The PDK used here is ASAP7 with modified .lib files: the timing, capacitance and power values were changed, while the .lef, .gds and wire RC files are unchanged. All results below are for the modified .lib, and differ from what the original PDK gives.

File: src/rtl/hue_pkg.sv
// hue_pkg: shared types and helpers for the RGB hue-wheel sequencer.
//   phase_t      - six-phase hue wheel encoding (6 and 7 are illegal)
//   NUM_PHASES   - number of legal phases
//   phase_next() - cyclic successor; illegal encodings recover to GREEN_INC
package hue_pkg;

  localparam int NUM_PHASES = 6;

  typedef enum logic [2:0] {
    GREEN_INC = 3'd0,
    RED_DEC   = 3'd1,
    BLUE_INC  = 3'd2,
    GREEN_DEC = 3'd3,
    RED_INC   = 3'd4,
    BLUE_DEC  = 3'd5
  } phase_t;

  function automatic phase_t phase_next(input phase_t p);
    case (p)
      GREEN_INC: return RED_DEC;
      RED_DEC:   return BLUE_INC;
      BLUE_INC:  return GREEN_DEC;
      GREEN_DEC: return RED_INC;
      RED_INC:   return BLUE_DEC;
      default:   return GREEN_INC;
    endcase
  endfunction

endpackage

File: src/rtl/hue_sequencer_step_timer.sv
// step_timer: free-running terminal counter, counts 0..STEP_CLKS-1 while en.
//   clk  - system clock
//   rst  - synchronous active-high reset, count returns to 0
//   en   - count enable; 0 holds the count
//   tick - high during the terminal-count cycle (only while en)
module step_timer #(
  parameter int STEP_CLKS = 20000
) (
  input  logic clk,
  input  logic rst,
  input  logic en,
  output logic tick
);

  localparam int CW = (STEP_CLKS > 1) ? $clog2(STEP_CLKS) : 1;
  localparam logic [CW-1:0] LAST = CW'(STEP_CLKS - 1);

  logic [CW-1:0] count;

  assign tick = en && (count == LAST);

  always_ff @(posedge clk) begin
    if (rst) begin
      count <= '0;
    end else if (en) begin
      count <= (count == LAST) ? '0 : count + 1'b1;
    end
  end

endmodule

File: src/rtl/hue_sequencer.sv
// hue_sequencer: steps a six-phase RGB hue wheel with linear ramps and
// produces the three PWM duty values. A new duty set is only committed on
// period_wrap, so a PWM period never sees a mid-period duty change.
//   clk, rst              - clock, synchronous active-high reset
//   en                    - run enable; 0 freezes all state
//   period_wrap           - pulse on the PWM counter's last count
//   duty_r/duty_g/duty_b  - registered duty values (0..PWM_INTERVAL)
//   phase                 - current hue phase
//   phase_adv             - one-cycle pulse when phase changes
//
// phase      | meaning
// GREEN_INC  | R=MAX,       G=level,     B=0
// RED_DEC    | R=MAX-level, G=MAX,       B=0
// BLUE_INC   | R=0,         G=MAX,       B=level
// GREEN_DEC  | R=0,         G=MAX-level, B=MAX
// RED_INC    | R=level,     G=0,         B=MAX
// BLUE_DEC   | R=MAX,       G=0,         B=MAX-level
module hue_sequencer
  import hue_pkg::*;
#(
  parameter  int PWM_INTERVAL = 1000,
  parameter  int STEP_SIZE    = 10,
  parameter  int STEP_CLKS    = 20000,
  localparam int W            = $clog2(PWM_INTERVAL + 1)
) (
  input  logic         clk,
  input  logic         rst,
  input  logic         en,
  input  logic         period_wrap,
  output logic [W-1:0] duty_r,
  output logic [W-1:0] duty_g,
  output logic [W-1:0] duty_b,
  output logic [2:0]   phase,
  output logic         phase_adv
);

  localparam logic [W-1:0] MAX_W  = W'(PWM_INTERVAL);
  localparam logic [W:0]   MAX_X  = (W + 1)'(PWM_INTERVAL);
  localparam logic [W:0]   STEP_X = (W + 1)'(STEP_SIZE);

  logic         tick;
  logic         commit;
  logic         pending_q;
  phase_t       phase_q, phase_nx;
  logic [W-1:0] level_q, level_nx;
  logic [W:0]   level_sum;
  logic         adv_nx;
  logic [W-1:0] inv;
  logic [W-1:0] r_nx, g_nx, b_nx;

  step_timer #(.STEP_CLKS(STEP_CLKS)) u_timer (
    .clk  (clk),
    .rst  (rst),
    .en   (en),
    .tick (tick)
  );

  // A tick coinciding with the wrap commits directly instead of via pending.
  assign commit    = en && period_wrap && (pending_q || tick);
  assign level_sum = {1'b0, level_q} + STEP_X;
  assign phase     = phase_q;

  always_comb begin
    phase_nx = phase_q;
    level_nx = level_sum[W-1:0];
    adv_nx   = 1'b0;
    if (phase_q > BLUE_DEC) begin
      phase_nx = GREEN_INC;
      level_nx = '0;
      adv_nx   = 1'b1;
    end else if (level_sum >= MAX_X) begin
      phase_nx = phase_next(phase_q);
      level_nx = '0;
      adv_nx   = 1'b1;
    end
  end

  // Duty decode from the post-commit phase/level; level never exceeds MAX.
  always_comb begin
    inv  = MAX_W - level_nx;
    r_nx = MAX_W;
    g_nx = '0;
    b_nx = '0;
    case (phase_nx)
      GREEN_INC: begin r_nx = MAX_W;    g_nx = level_nx; b_nx = '0;       end
      RED_DEC:   begin r_nx = inv;      g_nx = MAX_W;    b_nx = '0;       end
      BLUE_INC:  begin r_nx = '0;       g_nx = MAX_W;    b_nx = level_nx; end
      GREEN_DEC: begin r_nx = '0;       g_nx = inv;      b_nx = MAX_W;    end
      RED_INC:   begin r_nx = level_nx; g_nx = '0;       b_nx = MAX_W;    end
      BLUE_DEC:  begin r_nx = MAX_W;    g_nx = '0;       b_nx = inv;      end
      default:   begin r_nx = MAX_W;    g_nx = '0;       b_nx = '0;       end
    endcase
  end

  always_ff @(posedge clk) begin
    if (rst) begin
      phase_q   <= GREEN_INC;
      level_q   <= '0;
      pending_q <= 1'b0;
      duty_r    <= MAX_W;
      duty_g    <= '0;
      duty_b    <= '0;
      phase_adv <= 1'b0;
    end else begin
      phase_adv <= 1'b0;
      if (commit) begin
        pending_q <= 1'b0;
        phase_q   <= phase_nx;
        level_q   <= level_nx;
        phase_adv <= adv_nx;
        duty_r    <= r_nx;
        duty_g    <= g_nx;
        duty_b    <= b_nx;
      end else if (tick) begin
        // One deep: a tick while already pending is simply absorbed.
        pending_q <= 1'b1;
      end
    end
  end

endmodule

File: config.mk
export PLATFORM = asap7
export DESIGN_NAME = hue_sequencer
export DESIGN_NICKNAME = d
export VERILOG_FILES = /design/src/rtl/hue_pkg.sv /design/src/rtl/hue_sequencer_step_timer.sv /design/src/rtl/hue_sequencer.sv
export SDC_FILE = /design/constraint.sdc
export NUM_CORES = 1
export LEC_CHECK = 0
export ABC_AREA = 1
export BC_NLDM_LIB_FILES = /design/modified/asap7sc7p5t_AO_RVT_FF_nldm_211120.lib /design/modified/asap7sc7p5t_INVBUF_RVT_FF_nldm_220122.lib /design/modified/asap7sc7p5t_OA_RVT_FF_nldm_211120.lib /design/modified/asap7sc7p5t_SIMPLE_RVT_FF_nldm_211120.lib /design/modified/asap7sc7p5t_SEQ_RVT_FF_nldm_220123.lib
export BUFFER_PORTS_ARGS = -buffer_cell BUFx3_ASAP7_75t_R
export CAP_MARGIN = 5
export CORE_MARGIN = 2
export CORE_UTILIZATION = 49
export CORNER = BC
export CTS_CLUSTER_SIZE = 12
export DETAILED_ROUTE_END_ITERATION = 8
export GPL_ROUTABILITY_DRIVEN = 0
export PLACE_DENSITY = 0.67
export REMOVE_ABC_BUFFERS = 1
export SYNTH_ARGS = -nofsm -noshare
export SYNTH_HDL_FRONTEND = slang
export SYNTH_SLANG_ARGS = --single-unit
File: constraint.sdc
# times in ps, capacitances in fF
create_clock -name clk -period 180 [get_ports clk]
set_input_delay 0 -clock clk [delete_from_list [all_inputs] [get_ports clk]]
set_output_delay 0 -clock clk [all_outputs]
set_load 2 [all_outputs]
File: asap7_excerpts/config.mk
# Some lines of asap7/config.mk
# A value set with ?= is a default, which the design's own settings replace.
export DONT_USE_CELLS          = *x1p*_ASAP7* *xp*_ASAP7*
export DONT_USE_CELLS          += SDF* ICG*
export MIN_ROUTING_LAYER       ?= M2
export MIN_CLK_ROUTING_LAYER   ?= M4
export MAX_ROUTING_LAYER       ?= M7
File: asap7_excerpts/tech.lef
# Some lines of asap7/lef/asap7_tech_1x_201209.lef
LAYER M2
  TYPE ROUTING ;
  DIRECTION HORIZONTAL ;
  WIDTH 0.018 ;
  PITCH 0.045 0.036 ;
END M2
LAYER M3
  TYPE ROUTING ;
  DIRECTION VERTICAL ;
  PITCH 0.036 ;
  WIDTH 0.018 ;
END M3
LAYER M4
  TYPE ROUTING ;
  DIRECTION HORIZONTAL ;
  PITCH 0.048 ;
  WIDTH 0.024 ;
END M4
LAYER M5
  TYPE ROUTING ;
  DIRECTION VERTICAL ;
  PITCH 0.048 ;
  WIDTH 0.024 ;
END M5
LAYER M6
  TYPE ROUTING ;
  DIRECTION HORIZONTAL ;
  PITCH 0.064 ;
  WIDTH 0.032 ;
END M6
LAYER M7
  TYPE ROUTING ;
  DIRECTION VERTICAL ;
  PITCH 0.064 ;
  WIDTH 0.032 ;
  TYPE ROUTING ;
  DIRECTION VERTICAL ;
END M7
# Some lines of asap7/lef/asap7sc7p5t_28_R_1x_220121a.lef
SITE asap7sc7p5t
  CLASS CORE ;
  SIZE 0.054 BY 0.270 ;
END asap7sc7p5t
File: asap7_excerpts/setRC.tcl
# Some lines of asap7/setRC.tcl
# kohm/um and fF/um, for estimates until the routed wires are extracted.
set_layer_rc -layer M2 -resistance 4.62311E-02 -capacitance 1.84542E-01
set_layer_rc -layer M3 -resistance 3.63251E-02 -capacitance 1.53955E-01
set_layer_rc -layer M4 -resistance 2.03083E-02 -capacitance 1.89434E-01
set_layer_rc -layer M5 -resistance 1.93005E-02 -capacitance 1.71593E-01
set_layer_rc -layer M6 -resistance 1.18619E-02 -capacitance 1.76146E-01
set_layer_rc -layer M7 -resistance 1.25311E-02 -capacitance 1.47030E-01
set_wire_rc -signal -resistance 3.23151E-02 -capacitance 1.73323E-01
set_wire_rc -clock -resistance 5.13971E-02 -capacitance 1.44549E-01
File: asap7_excerpts/modified/cells.lib
/* modified .lib (not the original values) */
/* An excerpt, not the whole library; the values are the modified ones that the flow read. Cells:
   for some kinds of gate, the type with the most instances after synthesis. Some cells of the worst
   setup path after layout are included. Some of that path's arcs have their delay table, with only
   the index points near the path's slews and loads. Of an arc's conditions, only those that set its
   delay on the path are kept. Further tables are examples, with their first few index points only.
   All files have the units and conditions of the first. Everything else is left out. */
/* /design/modified/asap7sc7p5t_AO_RVT_FF_nldm_211120.lib (modified) */
library (asap7sc7p5t_AO_RVT_FF_nldm_211120) {
  delay_model : table_lookup;
  capacitive_load_unit (1,ff);
  leakage_power_unit : "1pW";
  time_unit : "1ps";
  voltage_unit : "1V";
  nom_voltage : 0.77;
  lu_table_template (delay_template_7x7_x1) {
    variable_1 : input_net_transition;
    variable_2 : total_output_net_capacitance;
  }
  cell (AO21x1_ASAP7_75t_R) {
    area : 0.08748;
    leakage_power () {
      value : 228.002;
    }
    pin (Y) {
      direction : output;
      function : "(A1 * A2) + (B)";
      timing () {
        related_pin : "B";
        timing_sense : positive_unate;
        timing_type : combinational;
        when : "(!A1 * A2)";
        cell_fall (delay_template_7x7_x1) {
          index_1 ("5, 10, 20");
          index_2 ("0.72, 1.44");
          values ( \
            "11.2394, 12.8767", \
            "12.0755, 13.7141", \
            "13.642, 15.2968" \
          );
        }
      }
    }
    pin (A1) {
      direction : input;
      capacitance : 0.576607;
      rise_capacitance : 0.576607;
      fall_capacitance : 0.568785;
    }
    pin (A2) {
      direction : input;
      capacitance : 0.589781;
      rise_capacitance : 0.589781;
      fall_capacitance : 0.589621;
    }
    pin (B) {
      direction : input;
      capacitance : 0.590051;
      rise_capacitance : 0.582941;
      fall_capacitance : 0.590051;
    }
  }
}
/* /design/modified/asap7sc7p5t_INVBUF_RVT_FF_nldm_220122.lib (modified) */
library (asap7sc7p5t_INVBUF_RVT_FF_nldm_211120) {
  lu_table_template (delay_template_7x7_x1) {
    variable_1 : input_net_transition;
    variable_2 : total_output_net_capacitance;
  }
  power_lut_template (power_template_7x7_x1) {
    variable_1 : input_transition_time;
    variable_2 : total_output_net_capacitance;
  }
  cell (BUFx2_ASAP7_75t_R) {
    area : 0.0729;
    leakage_power () {
      value : 243.54;
    }
    pin (Y) {
      direction : output;
      function : "A";
    }
    pin (A) {
      direction : input;
      capacitance : 0.502027;
      rise_capacitance : 0.502027;
      fall_capacitance : 0.501734;
    }
  }
  cell (BUFx3_ASAP7_75t_R) {
    area : 0.08748;
    pin (Y) {
      direction : output;
      function : "A";
      timing () {
        related_pin : "A";
        timing_sense : positive_unate;
        timing_type : combinational;
        cell_fall (delay_template_7x7_x1) {
          index_1 ("5, 10, 20");
          index_2 ("1.44, 2.88");
          values ( \
            "7.67044, 8.68499", \
            "8.6872, 9.7025", \
            "10.6303, 11.6432" \
          );
        }
      }
    }
    pin (A) {
      direction : input;
      capacitance : 0.603356;
      rise_capacitance : 0.603228;
      fall_capacitance : 0.603356;
    }
  }
  cell (INVx1_ASAP7_75t_R) {
    area : 0.04374;
    leakage_power () {
      value : 41.4226;
    }
    pin (Y) {
      direction : output;
      function : "!A";
      internal_power () {
        related_pin : "A";
        rise_power (power_template_7x7_x1) {
          index_1 ("5, 10");
          index_2 ("0.72, 1.44, 2.88");
          values ( \
            "0.120208, 0.123803, 0.126753", \
            "0.115739, 0.117903, 0.120093" \
          );
        }
      }
    }
    pin (A) {
      direction : input;
      capacitance : 0.526461;
      rise_capacitance : 0.526432;
      fall_capacitance : 0.526461;
    }
  }
  cell (INVx2_ASAP7_75t_R) {
    area : 0.05832;
    pin (Y) {
      direction : output;
      function : "!A";
      timing () {
        related_pin : "A";
        timing_sense : negative_unate;
        timing_type : combinational;
        cell_rise (delay_template_7x7_x1) {
          index_1 ("5, 10, 20");
          index_2 ("1.44, 2.88");
          values ( \
            "2.98361, 4.16942", \
            "3.82924, 5.20285", \
            "5.03796, 6.87037" \
          );
        }
      }
    }
    pin (A) {
      direction : input;
      capacitance : 1.01675;
      rise_capacitance : 1.01601;
      fall_capacitance : 1.01675;
    }
  }
}
/* /design/modified/asap7sc7p5t_OA_RVT_FF_nldm_211120.lib (modified) */
library (asap7sc7p5t_OA_RVT_FF_nldm_211120) {
  lu_table_template (delay_template_7x7_x1) {
    variable_1 : input_net_transition;
    variable_2 : total_output_net_capacitance;
  }
  cell (OAI21x1_ASAP7_75t_R) {
    area : 0.11664;
    leakage_power () {
      value : 202.38;
    }
    pin (Y) {
      direction : output;
      function : "(!A1 * !A2) + (!B)";
      timing () {
        related_pin : "A1";
        timing_sense : negative_unate;
        timing_type : combinational;
        cell_rise (delay_template_7x7_x1) {
          index_1 ("5, 10, 20");
          index_2 ("1.44, 2.88, 5.76, 11.52");
          values ( \
            "6.20103, 8.61055, 13.3858, 22.8725", \
            "7.16001, 9.57691, 14.3328, 23.8973", \
            "9.08343, 11.6724, 16.467, 25.9247" \
          );
        }
      }
    }
    pin (A1) {
      direction : input;
      capacitance : 0.991368;
      rise_capacitance : 0.991368;
      fall_capacitance : 0.979936;
    }
    pin (A2) {
      direction : input;
      capacitance : 0.863136;
      rise_capacitance : 0.862088;
      fall_capacitance : 0.863136;
    }
    pin (B) {
      direction : input;
      capacitance : 1.10311;
      rise_capacitance : 1.10262;
      fall_capacitance : 1.10311;
    }
  }
}
/* /design/modified/asap7sc7p5t_SIMPLE_RVT_FF_nldm_211120.lib (modified) */
library (asap7sc7p5t_SIMPLE_RVT_FF_nldm_250407) {
  lu_table_template (delay_template_7x7) {
    variable_1 : input_net_transition;
    variable_2 : total_output_net_capacitance;
  }
  power_lut_template (power_template_7x7) {
    variable_1 : input_transition_time;
    variable_2 : total_output_net_capacitance;
  }
  cell (AND3x1_ASAP7_75t_R) {
    area : 0.08748;
    cell_leakage_power : 163.785;
    leakage_power () {
      value : 163.785;
    }
    pin (Y) {
      direction : output;
      function : "(A * B * C)";
      timing () {
        related_pin : "A";
        timing_sense : positive_unate;
        timing_type : combinational;
        cell_rise (delay_template_7x7) {
          index_1 ("5, 10");
          index_2 ("0.72, 1.44, 2.88");
          values ( \
            "12.9879, 15.0987, 18.7031", \
            "14.0233, 16.1224, 19.7212" \
          );
        }
      }
    }
    pin (A) {
      direction : input;
      capacitance : 0.529191;
      rise_capacitance : 0.528462;
      fall_capacitance : 0.529191;
    }
    pin (B) {
      direction : input;
      capacitance : 0.496082;
      rise_capacitance : 0.496082;
      fall_capacitance : 0.487034;
    }
    pin (C) {
      direction : input;
      capacitance : 0.522788;
      rise_capacitance : 0.522788;
      fall_capacitance : 0.513117;
    }
  }
  cell (NAND2x1_ASAP7_75t_R) {
    area : 0.08748;
    cell_leakage_power : 190.59;
    leakage_power () {
      value : 190.59;
    }
    pin (Y) {
      direction : output;
      function : "(!A) + (!B)";
      internal_power () {
        related_pin : "B";
        rise_power (power_template_7x7) {
          index_1 ("5, 10, 20");
          index_2 ("0.72, 1.44");
          values ( \
            "0.207194, 0.22653", \
            "0.188973, 0.205749", \
            "0.182531, 0.192567" \
          );
        }
      }
    }
    pin (A) {
      direction : input;
      capacitance : 1.08977;
      rise_capacitance : 1.08977;
      fall_capacitance : 1.05576;
    }
    pin (B) {
      direction : input;
      capacitance : 1.09136;
      rise_capacitance : 1.08973;
      fall_capacitance : 1.09136;
    }
  }
  cell (NAND3x1_ASAP7_75t_R) {
    area : 0.16038;
    pin (Y) {
      direction : output;
      function : "(!A) + (!B) + (!C)";
      timing () {
        related_pin : "B";
        timing_sense : negative_unate;
        timing_type : combinational;
        cell_rise (delay_template_7x7) {
          index_1 ("5, 10, 20");
          index_2 ("1.44, 2.88, 5.76, 11.52");
          values ( \
            "6.91136, 9.31305, 14.0191, 23.3331", \
            "7.86632, 10.2935, 15.0328, 24.3713", \
            "9.88481, 12.3308, 17.0888, 26.4735" \
          );
        }
      }
    }
    pin (A) {
      direction : input;
      capacitance : 1.43489;
      rise_capacitance : 1.43043;
      fall_capacitance : 1.43489;
    }
    pin (B) {
      direction : input;
      capacitance : 1.39578;
      rise_capacitance : 1.39578;
      fall_capacitance : 1.35045;
    }
    pin (C) {
      direction : input;
      capacitance : 1.34674;
      rise_capacitance : 1.34674;
      fall_capacitance : 1.29655;
    }
  }
  cell (NOR2x1_ASAP7_75t_R) {
    area : 0.08748;
    cell_leakage_power : 99.0855;
    leakage_power () {
      value : 99.0855;
    }
    pin (Y) {
      direction : output;
      function : "(!A * !B)";
    }
    pin (A) {
      direction : input;
      capacitance : 0.838869;
      rise_capacitance : 0.810618;
      fall_capacitance : 0.838869;
    }
    pin (B) {
      direction : input;
      capacitance : 0.850226;
      rise_capacitance : 0.850226;
      fall_capacitance : 0.848717;
    }
  }
  cell (NOR2x2_ASAP7_75t_R) {
    area : 0.1458;
    pin (Y) {
      direction : output;
      function : "(!A * !B)";
      timing () {
        related_pin : "B";
        timing_sense : negative_unate;
        timing_type : combinational;
        cell_fall (delay_template_7x7) {
          index_1 ("20, 40");
          index_2 ("1.44, 2.88");
          values ( \
            "7.59474, 9.82005", \
            "9.55987, 12.4526" \
          );
        }
      }
    }
    pin (A) {
      direction : input;
      capacitance : 1.6234;
      rise_capacitance : 1.56986;
      fall_capacitance : 1.6234;
    }
    pin (B) {
      direction : input;
      capacitance : 1.71447;
      rise_capacitance : 1.71447;
      fall_capacitance : 1.71122;
    }
  }
  cell (OR2x2_ASAP7_75t_R) {
    area : 0.08748;
    cell_leakage_power : 168.742;
    leakage_power () {
      value : 168.742;
    }
    pin (Y) {
      direction : output;
      function : "(A) + (B)";
      timing () {
        related_pin : "A";
        timing_sense : positive_unate;
        timing_type : combinational;
        cell_rise (delay_template_7x7) {
          index_1 ("5, 10, 20");
          index_2 ("1.44, 2.88");
          values ( \
            "15.5692, 18.1365", \
            "17.2704, 19.831", \
            "20.4766, 23.0372" \
          );
        }
      }
    }
    pin (A) {
      direction : input;
      capacitance : 0.453554;
      rise_capacitance : 0.443594;
      fall_capacitance : 0.453554;
    }
    pin (B) {
      direction : input;
      capacitance : 0.451913;
      rise_capacitance : 0.451913;
      fall_capacitance : 0.451462;
    }
  }
  cell (XOR2x2_ASAP7_75t_R) {
    area : 0.16038;
    cell_leakage_power : 249.198;
    leakage_power () {
      value : 249.198;
    }
    pin (Y) {
      direction : output;
      function : "(A * !B) + (!A * B)";
      timing () {
        related_pin : "B";
        timing_sense : non_unate;
        timing_type : combinational;
        cell_rise (delay_template_7x7) {
          index_1 ("5, 10");
          index_2 ("1.44, 2.88");
          values ( \
            "14.9665, 16.6159", \
            "15.997, 17.6512" \
          );
        }
      }
    }
    pin (A) {
      direction : input;
      capacitance : 0.836494;
      rise_capacitance : 0.771724;
      fall_capacitance : 0.836494;
    }
    pin (B) {
      direction : input;
      capacitance : 0.908662;
      rise_capacitance : 0.908662;
      fall_capacitance : 0.903168;
    }
  }
}
/* /design/modified/asap7sc7p5t_SEQ_RVT_FF_nldm_220123.lib (modified) */
library (asap7sc7p5t_SEQ_RVT_FF_nldm_220123) {
  lu_table_template (delay_template_7x7) {
    variable_1 : input_net_transition;
    variable_2 : total_output_net_capacitance;
  }
  power_lut_template (passive_power_template_7x1) {
    variable_1 : input_transition_time;
  }
  cell (DFFHQNx1_ASAP7_75t_R) {
    area : 0.2916;
    leakage_power () {
      value : 360.168;
    }
    pin (QN) {
      direction : output;
      function : "IQN";
      timing () {
        related_pin : "CLK";
        timing_sense : non_unate;
        timing_type : rising_edge;
        cell_rise (delay_template_7x7) {
          index_1 ("10, 20");
          index_2 ("2.88, 5.76, 11.52");
          values ( \
            "45.8351, 55.3377, 71.9479", \
            "48.5375, 58.0204, 74.6156" \
          );
        }
      }
    }
    pin (CLK) {
      direction : input;
      capacitance : 0.459369;
      rise_capacitance : 0.455355;
      fall_capacitance : 0.459369;
      internal_power () {
        when : "(!D * !QN)";
        fall_power (passive_power_template_7x1) {
          index_1 ("5, 10, 20");
          values ( \
            "0.576651, 0.571996, 0.567854" \
          );
        }
      }
    }
    pin (D) {
      direction : input;
      capacitance : 0.546788;
      rise_capacitance : 0.546788;
      fall_capacitance : 0.544945;
    }
    ff (IQN,IQNN) {
      clocked_on : "CLK";
      next_state : "!D";
    }
  }
}
The following results are with the modified .lib, not the original.
-- Yosys cells after proc, flatten, opt, wreduce, memory -nomap -nowiden
Cells that the tools add are included.
- logic and storage cells: 46
- flip-flop bits (word level): 60
- output and inout port bits: 34
- bitwise logic cells: 1
- eq/ne operators: 10
- add/sub/neg operators: 3
- $lt $le $gt $ge: 2
- reductions and logical operators: 11
- mux-type cells: 11
- operators by type and width (cell ; count):
    $pmux 10 s3 ; 3
    $mux 10 ; 2
    $add 15x1->15 const B ; 1
    $eq 15x15->1 const B ; 1
    $mux 15 ; 1
    $pmux 3 s5 ; 1
    $eq 3x2->1 const B ; 4
    $add 10x4->11 const B ; 1
    $ge 11x10->1 const B ; 1
    $reduce_or 2->1 ; 5
    $sub 10x10->10 const A ; 1
    $eq 3x3->1 const B ; 3
    $eq 3x1->1 const B ; 2
    $logic_not 3->1 ; 2
    $mux 3 ; 2
    $gt 3x3->1 const B ; 1
    $logic_and 1x1->1 ; 3
    $mux 1 ; 2
    $logic_or 1x1->1 ; 1
    $not 1->1 ; 1

-- Longest topological paths before layout
- depth after elaboration: 7
- mapped depth: 17

-- Hierarchy
A second synthesis with hierarchy kept.
- cells, all modules: 492
- area total of the unflattened synthesis: 56.702 um^2
- by module, submodules not included (module ; area an instance (um^2) ; cells each ; times used ; sequential area each (um^2)):
    hue_sequencer ; 41.757 ; 366 ; 1 ; 13.122
    step_timer ; 14.944 ; 126 ; 1 ; 4.374

-- Worst setup path before layout
No wires, ideal clock.
- path type: reg-to-reg
- start point: reg level_q[2]
- end point: reg duty_g[8]
- setup slack: 5.8 ps
- buffers on the path: 1
- cell stages (with the launch flop): 13
- arrival time: 158.4 ps
- clock period less this slack: 174.2 ps
- required time: 164.2 ps
- path through: DFFHQNx1 > NOR2x2 > XOR2x2 > OAI21x1 > OAI21x1 > NOR2x2 > BUFx6f > NAND2x2 > NOR2x1 > NAND3x1 > XOR2x1 > AOI21x1 > OAI21x1
- cells in the longest elaborated chain, start to end: 7
- ends and longest elaborated chain (element ; line ; text):
    start: declaration ; hue_sequencer.sv:45 ; logic [W-1:0] level_q, level_nx;
    start signal: assignment ; hue_sequencer.sv:109 ; level_q <= level_nx;
    $add 10x4->11 * ; hue_sequencer.sv:60 ; assign level_sum = {1'b0, level_q} + STEP_X;
    parallel branches: the longest is 5 deep, another holds $ge 11x10->1 ; -- ;
    $pmux 10 s3 * ; hue_sequencer.sv:84 ; case (phase_nx)
    end signal: assignment ; hue_sequencer.sv:112 ; duty_g <= g_nx;
    end: declaration ; hue_sequencer.sv:31 ; output logic [W-1:0] duty_g,
Every way passes the cells marked *.
A chain may end at the register's enable or synchronous reset.

-- Final worst setup path
- start point: reg level_q[1]
- end point: reg duty_r[2]
- cells in the longest elaborated chain, start to end: 7
- ends and longest elaborated chain (element ; line ; text):
    $add 10x4->11 * ; hue_sequencer.sv:60 ;
    parallel branches: the longest is 5 deep, another holds $ge 11x10->1 ; -- ;
    $pmux 10 s3 * ; hue_sequencer.sv:84 ;
    end signal: assignment ; hue_sequencer.sv:111 ; duty_r <= r_nx;
    end: declaration ; hue_sequencer.sv:30 ; output logic [W-1:0] duty_r,
Marks and branches as above.

-- The excerpt's cells in the synthesized netlist
- instances and area (library cell ; count ; area (um^2)):
    INVx1 ; 102 ; 4.461
    DFFHQNx1 ; 60 ; 17.496
    NAND2x1 ; 59 ; 5.161
    NOR2x1 ; 39 ; 3.412
    OAI21x1 ; 37 ; 4.316
    AO21x1 ; 18 ; 1.575
    NAND3x1 ; 13 ; 2.085
    AND3x1 ; 13 ; 1.137
    XOR2x2 ; 10 ; 1.604
    BUFx2 ; 10 ; 0.729
    NOR2x2 ; 6 ; 0.875
    INVx2 ; 4 ; 0.233
    OR2x2 ; 1 ; 0.087
    other types (17) ; 70 ; 8.850
    all cells ; 442 ; 52.021

-- Worst setup path after layout, arc by arc
With extracted wires. A load is pins plus wire; the timer also models wire resistance, so a delay can differ from the table's value at that load.
- path type: reg-to-reg
- clock arrival at the launching flip-flop: 27.2 ps
- arc by arc (library cell ; arc ; transitions ; input wire delay (ps) ; slew at the input (ps) ; fanout ; load (fF) ; arc delay (ps) ; arrival at the output (ps)):
    DFFHQNx1 ; CLK to QN ; rise to rise ; 0.0 ; 13.8 ; 3 ; 3.45 ; 48.6 ; 75.8
    NOR2x2 ; B to Y ; rise to fall ; 0.3 ; 30.9 ; 2 ; 1.60 ; 8.9 ; 85.1
    XOR2x2 ; B to Y ; fall to rise ; 0.1 ; 9.8 ; 2 ; 2.05 ; 16.6 ; 101.8
    OAI21x1 ; A2 to Y ; rise to fall ; 0.1 ; 6.9 ; 1 ; 1.08 ; 4.7 ; 106.6
    OAI21x1 ; A1 to Y ; fall to rise ; 0.1 ; 7.2 ; 3 ; 4.85 ; 12.0 ; 118.6
    NAND2x2 ; A to Y ; rise to fall ; 0.7 ; 22.5 ; 4 ; 5.07 ; 7.2 ; 126.5
    INVx2 ; A to Y ; fall to rise ; 0.8 ; 11.1 ; 2 ; 2.08 ; 4.5 ; 131.8
    NAND2x1 ; B to Y ; rise to fall ; 0.2 ; 5.7 ; 2 ; 2.04 ; 4.9 ; 136.9
    NAND3x1 ; B to Y ; fall to rise ; 0.1 ; 7.4 ; 4 ; 4.88 ; 12.9 ; 149.9
    NOR2x2 ; A to Y ; rise to fall ; 0.6 ; 24.1 ; 2 ; 2.21 ; 10.7 ; 161.2
    BUFx3 ; A to Y ; fall to fall ; 0.1 ; 11.5 ; 1 ; 0.88 ; 8.6 ; 169.9
    BUFx3 ; A to Y ; fall to fall ; 0.1 ; 3.2 ; 3 ; 2.78 ; 8.1 ; 178.1
    AO21x1 ; A2 to Y ; fall to fall ; 0.2 ; 5.2 ; 1 ; 0.67 ; 10.1 ; 188.4
    AO21x1 ; B to Y ; fall to fall ; 0.0 ; 5.3 ; 1 ; 0.67 ; 11.2 ; 199.6
- arrival time: 199.6 ps
- required time: 202.6 ps
- setup slack: 3.0 ps

The following results are with the modified .lib, not the original.
==> impl_results.md <==
* RSZ-0062 raised after global routing: true
* Critical Path Sink Type: flop
* Via count at between 3,000 and 4,000
* Dpl hpwl at approximately 800 µm
* Register area share after synthesis at between 30% and 40%
* Critical Path Fanout Max at 4
* I/O pins at 38
* Fraction of layout cells with a size suffix above 1 at just under 30%
* Die X-Extent at roughly 14 µm
* Port Buffer Count at 37
* Simple-Gate Fraction of Synth Area at 27.3%
* Post-DR vias/cell at between 5 and 6
* Vias in the first global route at 3,555
* Post-Syn Area per Cell at 0.118 µm²
* ANT nets after route at 0
* Ys Warns at 1
* FP Rows at 37
* Gr ovfl total at 0
* Gr usage total at 6.11%
* Min Tclk post-route at 177 ps
* Delay-heaviest family, CP: flip-flops
* Fin Clk Skew at around 2.1 ps
* Largest net degree at the start of global routing at 23
* Worst Hold End: u_timer.count[13]$_SDFFE_PP0P_
* Slew Viols, Final at 0
* PnR Total Power at approximately 700 µW
* Compound-Gate Fraction of Synth Area at about a quarter
* Worst slew pin tran at 43.7 ps
* Number of DRC markers in iteration 0 at 38
* Fin crit share at 98.3%
* Cell area power density at 10,900 mW/mm²
* WHS Path Cells at 6
* Worst-skew pair later-pin latency at roughly 27 ps
* CP Class: reg2reg
* Starting density of the core at roughly half
* M4 WL post-DR at approximately 70 µm
* M3 Wirelength at approximately 500 µm
* WL M2 at around 410 µm
* F_max at about 5700 MHz
* Unique masters post-synth at 30
* Antenna diodes at 0
* CP arrival at ~200 ps
* Adder-cell share of the synthesized area at 0%
* Pleak at ~110 nW
* Clock tree root buffer cell: BUFx2
* Max Cap Violations at 0
* Post-layout nets at ~540
* Layout area overhead at 21.4%
* Setup-failing EPs final at 0
* DRT Pass-1 Iters at 2
* Status: finished clean
* Crit start category: flop
* FF-to-FF Start: level_q[1]$_SDFFE_PP0P_
* Core area at 102 µm²
* IR drop worst, VDD at around 0.0067 V
* Most frequent cells in the layout: INVx1, BUFx3, DFFHQNx1, NAND2x1, NOR2x1
* Cell area after layout at roughly 63 µm²
* Worst path slowest cell: DFFHQNx1
* Most common cell after layout, fill and taps aside: INVx1
* Post-synthesis xor/xnor area fraction at under 10%
* Buffers and inverters on the worst path at 3
* Main combinational cell family by area after synthesis: simple AND/OR/NAND/NOR gates
* WL/cell at approximately 1.6 µm
* Total CTS buffers at 9
* Number of instances in the synthesized netlist at about 440
* CTS tree: done
* Worst R2R Setup Slack at approximately 3.0 ps
* Hold slack at between 3 and 4 ps
* Synthesized flop and latch total at 60
* Max-slew headroom at a little under nine tenths
* Detailed Route WL at between 1000 and 1500 µm
* Placed Area at roughly 59 µm²
* Setup TNS at 0 ps
* Post-synthesis cell area at between 50 and 60 µm²
* Critical path depth at 13
* Max Root-Sink Buffers at 2
* Worst Hold Launch: rst
* Vert. Die Dim at about 14 µm
* Die area at between 200 and 250 µm²
* H-tree depth at 3
* CTS sink cnt at 60
* CP Cell Sequence: NOR2x2 -> XOR2x2 -> OAI21x1 -> OAI21x1 -> NAND2x2 -> INVx2 -> NAND2x1 -> NAND3x1 -> NOR2x2 -> BUFx3 -> BUFx3 -> AO21x1 -> AO21x1
* First-pass GRT wire length at between 1500 and 2000 µm
* CTS clock-pin slew for the worst setup and hold paths at 14 ps
* FF-to-FF path depth at 13
* WP data required at between 200 and 250 ps
* Reg-to-reg endpoint: duty_r[2]$_SDFFE_PP0P_
* Filler Cells Inserted at 572
* Min-Delay Path Class: in2reg
* Final hold vios at 0
* Residual DRC at 0
* Crit path largest cell delay at about 49 ps
==> cell usage after synthesis <==
library cell / instances / area (µm²)
AND2x2: 3 / 0.262
AND3x1: 13 / 1.14
AND4x1: 5 / 0.510
AO21x1: 18 / 1.57
AO22x1: 7 / 0.919
AO32x1: 1 / 0.117
AOI211x1: 3 / 0.525
AOI21x1: 11 / 1.28
AOI22x1: 4 / 0.583
BUFx2: 10 / 0.729
BUFx4f: 1 / 0.117
BUFx6f: 2 / 0.292
DFFHQNx1: 60 / 17.5
INVx1: 102 / 4.46
INVx2: 4 / 0.233
INVx3: 2 / 0.146
NAND2x1: 59 / 5.16
NAND2x2: 3 / 0.437
NAND3x1: 13 / 2.08
NOR2x1: 39 / 3.41
NOR2x2: 6 / 0.875
NOR3x1: 1 / 0.160
OA21x2: 10 / 1.02
OA22x2: 1 / 0.146
OAI21x1: 37 / 4.32
OAI22x1: 13 / 1.90
OR2x2: 1 / 0.0875
OR3x1: 1 / 0.0875
XOR2x1: 2 / 0.350
XOR2x2: 10 / 1.60
==> worst max path at each step <==
stage	start	endpoint	slack, ps
floorplan	u_timer.count[9]$_SDFFE_PP0P_	duty_b[5]$_SDFFE_PP0P_	-38
global placement	level_q[1]$_SDFFE_PP0P_	duty_g[8]$_SDFFE_PP0P_	-0.4
detailed placement	level_q[1]$_SDFFE_PP0P_	duty_g[8]$_SDFFE_PP0P_	-4
CTS	level_q[1]$_SDFFE_PP0P_	duty_g[8]$_SDFFE_PP0P_	0.03
global route	level_q[1]$_SDFFE_PP0P_	duty_g[5]$_SDFFE_PP0P_	-3
finish	level_q[1]$_SDFFE_PP0P_	duty_r[2]$_SDFFE_PP0P_	3
==> per-layer routing <==
layer	global-route usage, %	part of all wire, %	vias to the layer above
M4	2.33	6.9	39
M2	13.0	41	1941
M3	12.2	48	136
M6	0	0	0
M1	-	-	1568
M7	0	0	-
M5	2.21	3.6	0
==> stage by stage <==
step,util [%],setup slack [ps],instances
3_3_place_gp,57.9,-0.436,569
6_report,61.9,3.02,616
5_1_grt,61.9,-2.71,616
3_5_place_dp,57.9,-3.87,569
2_1_floorplan,-,-38.0,429
4_1_cts,60.1,0.0346,598
==> report_power, final <==
part	switching, mW	internal (mW)	leakage, nW
logic	0.0168	0.00878	84.4
registers	0.000858	0.398	23.1
clock network	0.175	0.0861	2.12
==> cell families (layout without fill, tap and decap cells) <==
family	Yosys count	after routing
AND/OR/NAND/NOR	144	144
buffers and inverters	121	221
flip-flops	60	60
XOR/XNOR	12	12
AO/OA/AOI/OAI	105	105
==> worst min-delay path: stages <==
cell and delay, ps:
BUFx2 6, BUFx2 7, BUFx2 7, BUFx3 7
BUFx2 10, AOI211x1 6
==> registers in the layout (all words and copies together) (netlist names) <==
name           cells
duty_b            10
duty_g            10
duty_r            10
level_q           10
pending_q          1
phase              3
phase_adv          1
u_timer.count     15
==> area by class of cell <==
class | instances | area, µm² | area share, %
Clock buffer | 12 | 1.01 | 1.59
Clock inverter | 4 | 0.321 | 0.508
Inverter | 108 | 4.90 | 7.76
Multi-Input combinational cell | 261 | 28.7 | 45.5
Sequential cell | 60 | 17.5 | 27.7
Tap cell | 74 | 2.16 | 3.42
Timing Repair Buffer | 97 | 8.53 | 13.5
==> repair_timing <==
| action | 4_1_cts | 5_1_grt |
|---|---|---|
| setup endpoints to repair | 0 | 21 |
| endpoints found under the hold margin | 18 | 0 |
| setup buffers | 0 | 18 |
| hold buffers | 13 | 0 |
| resized for setup | 0 | 9 |
No activity file was read; power rests on OpenSTA's default activity.
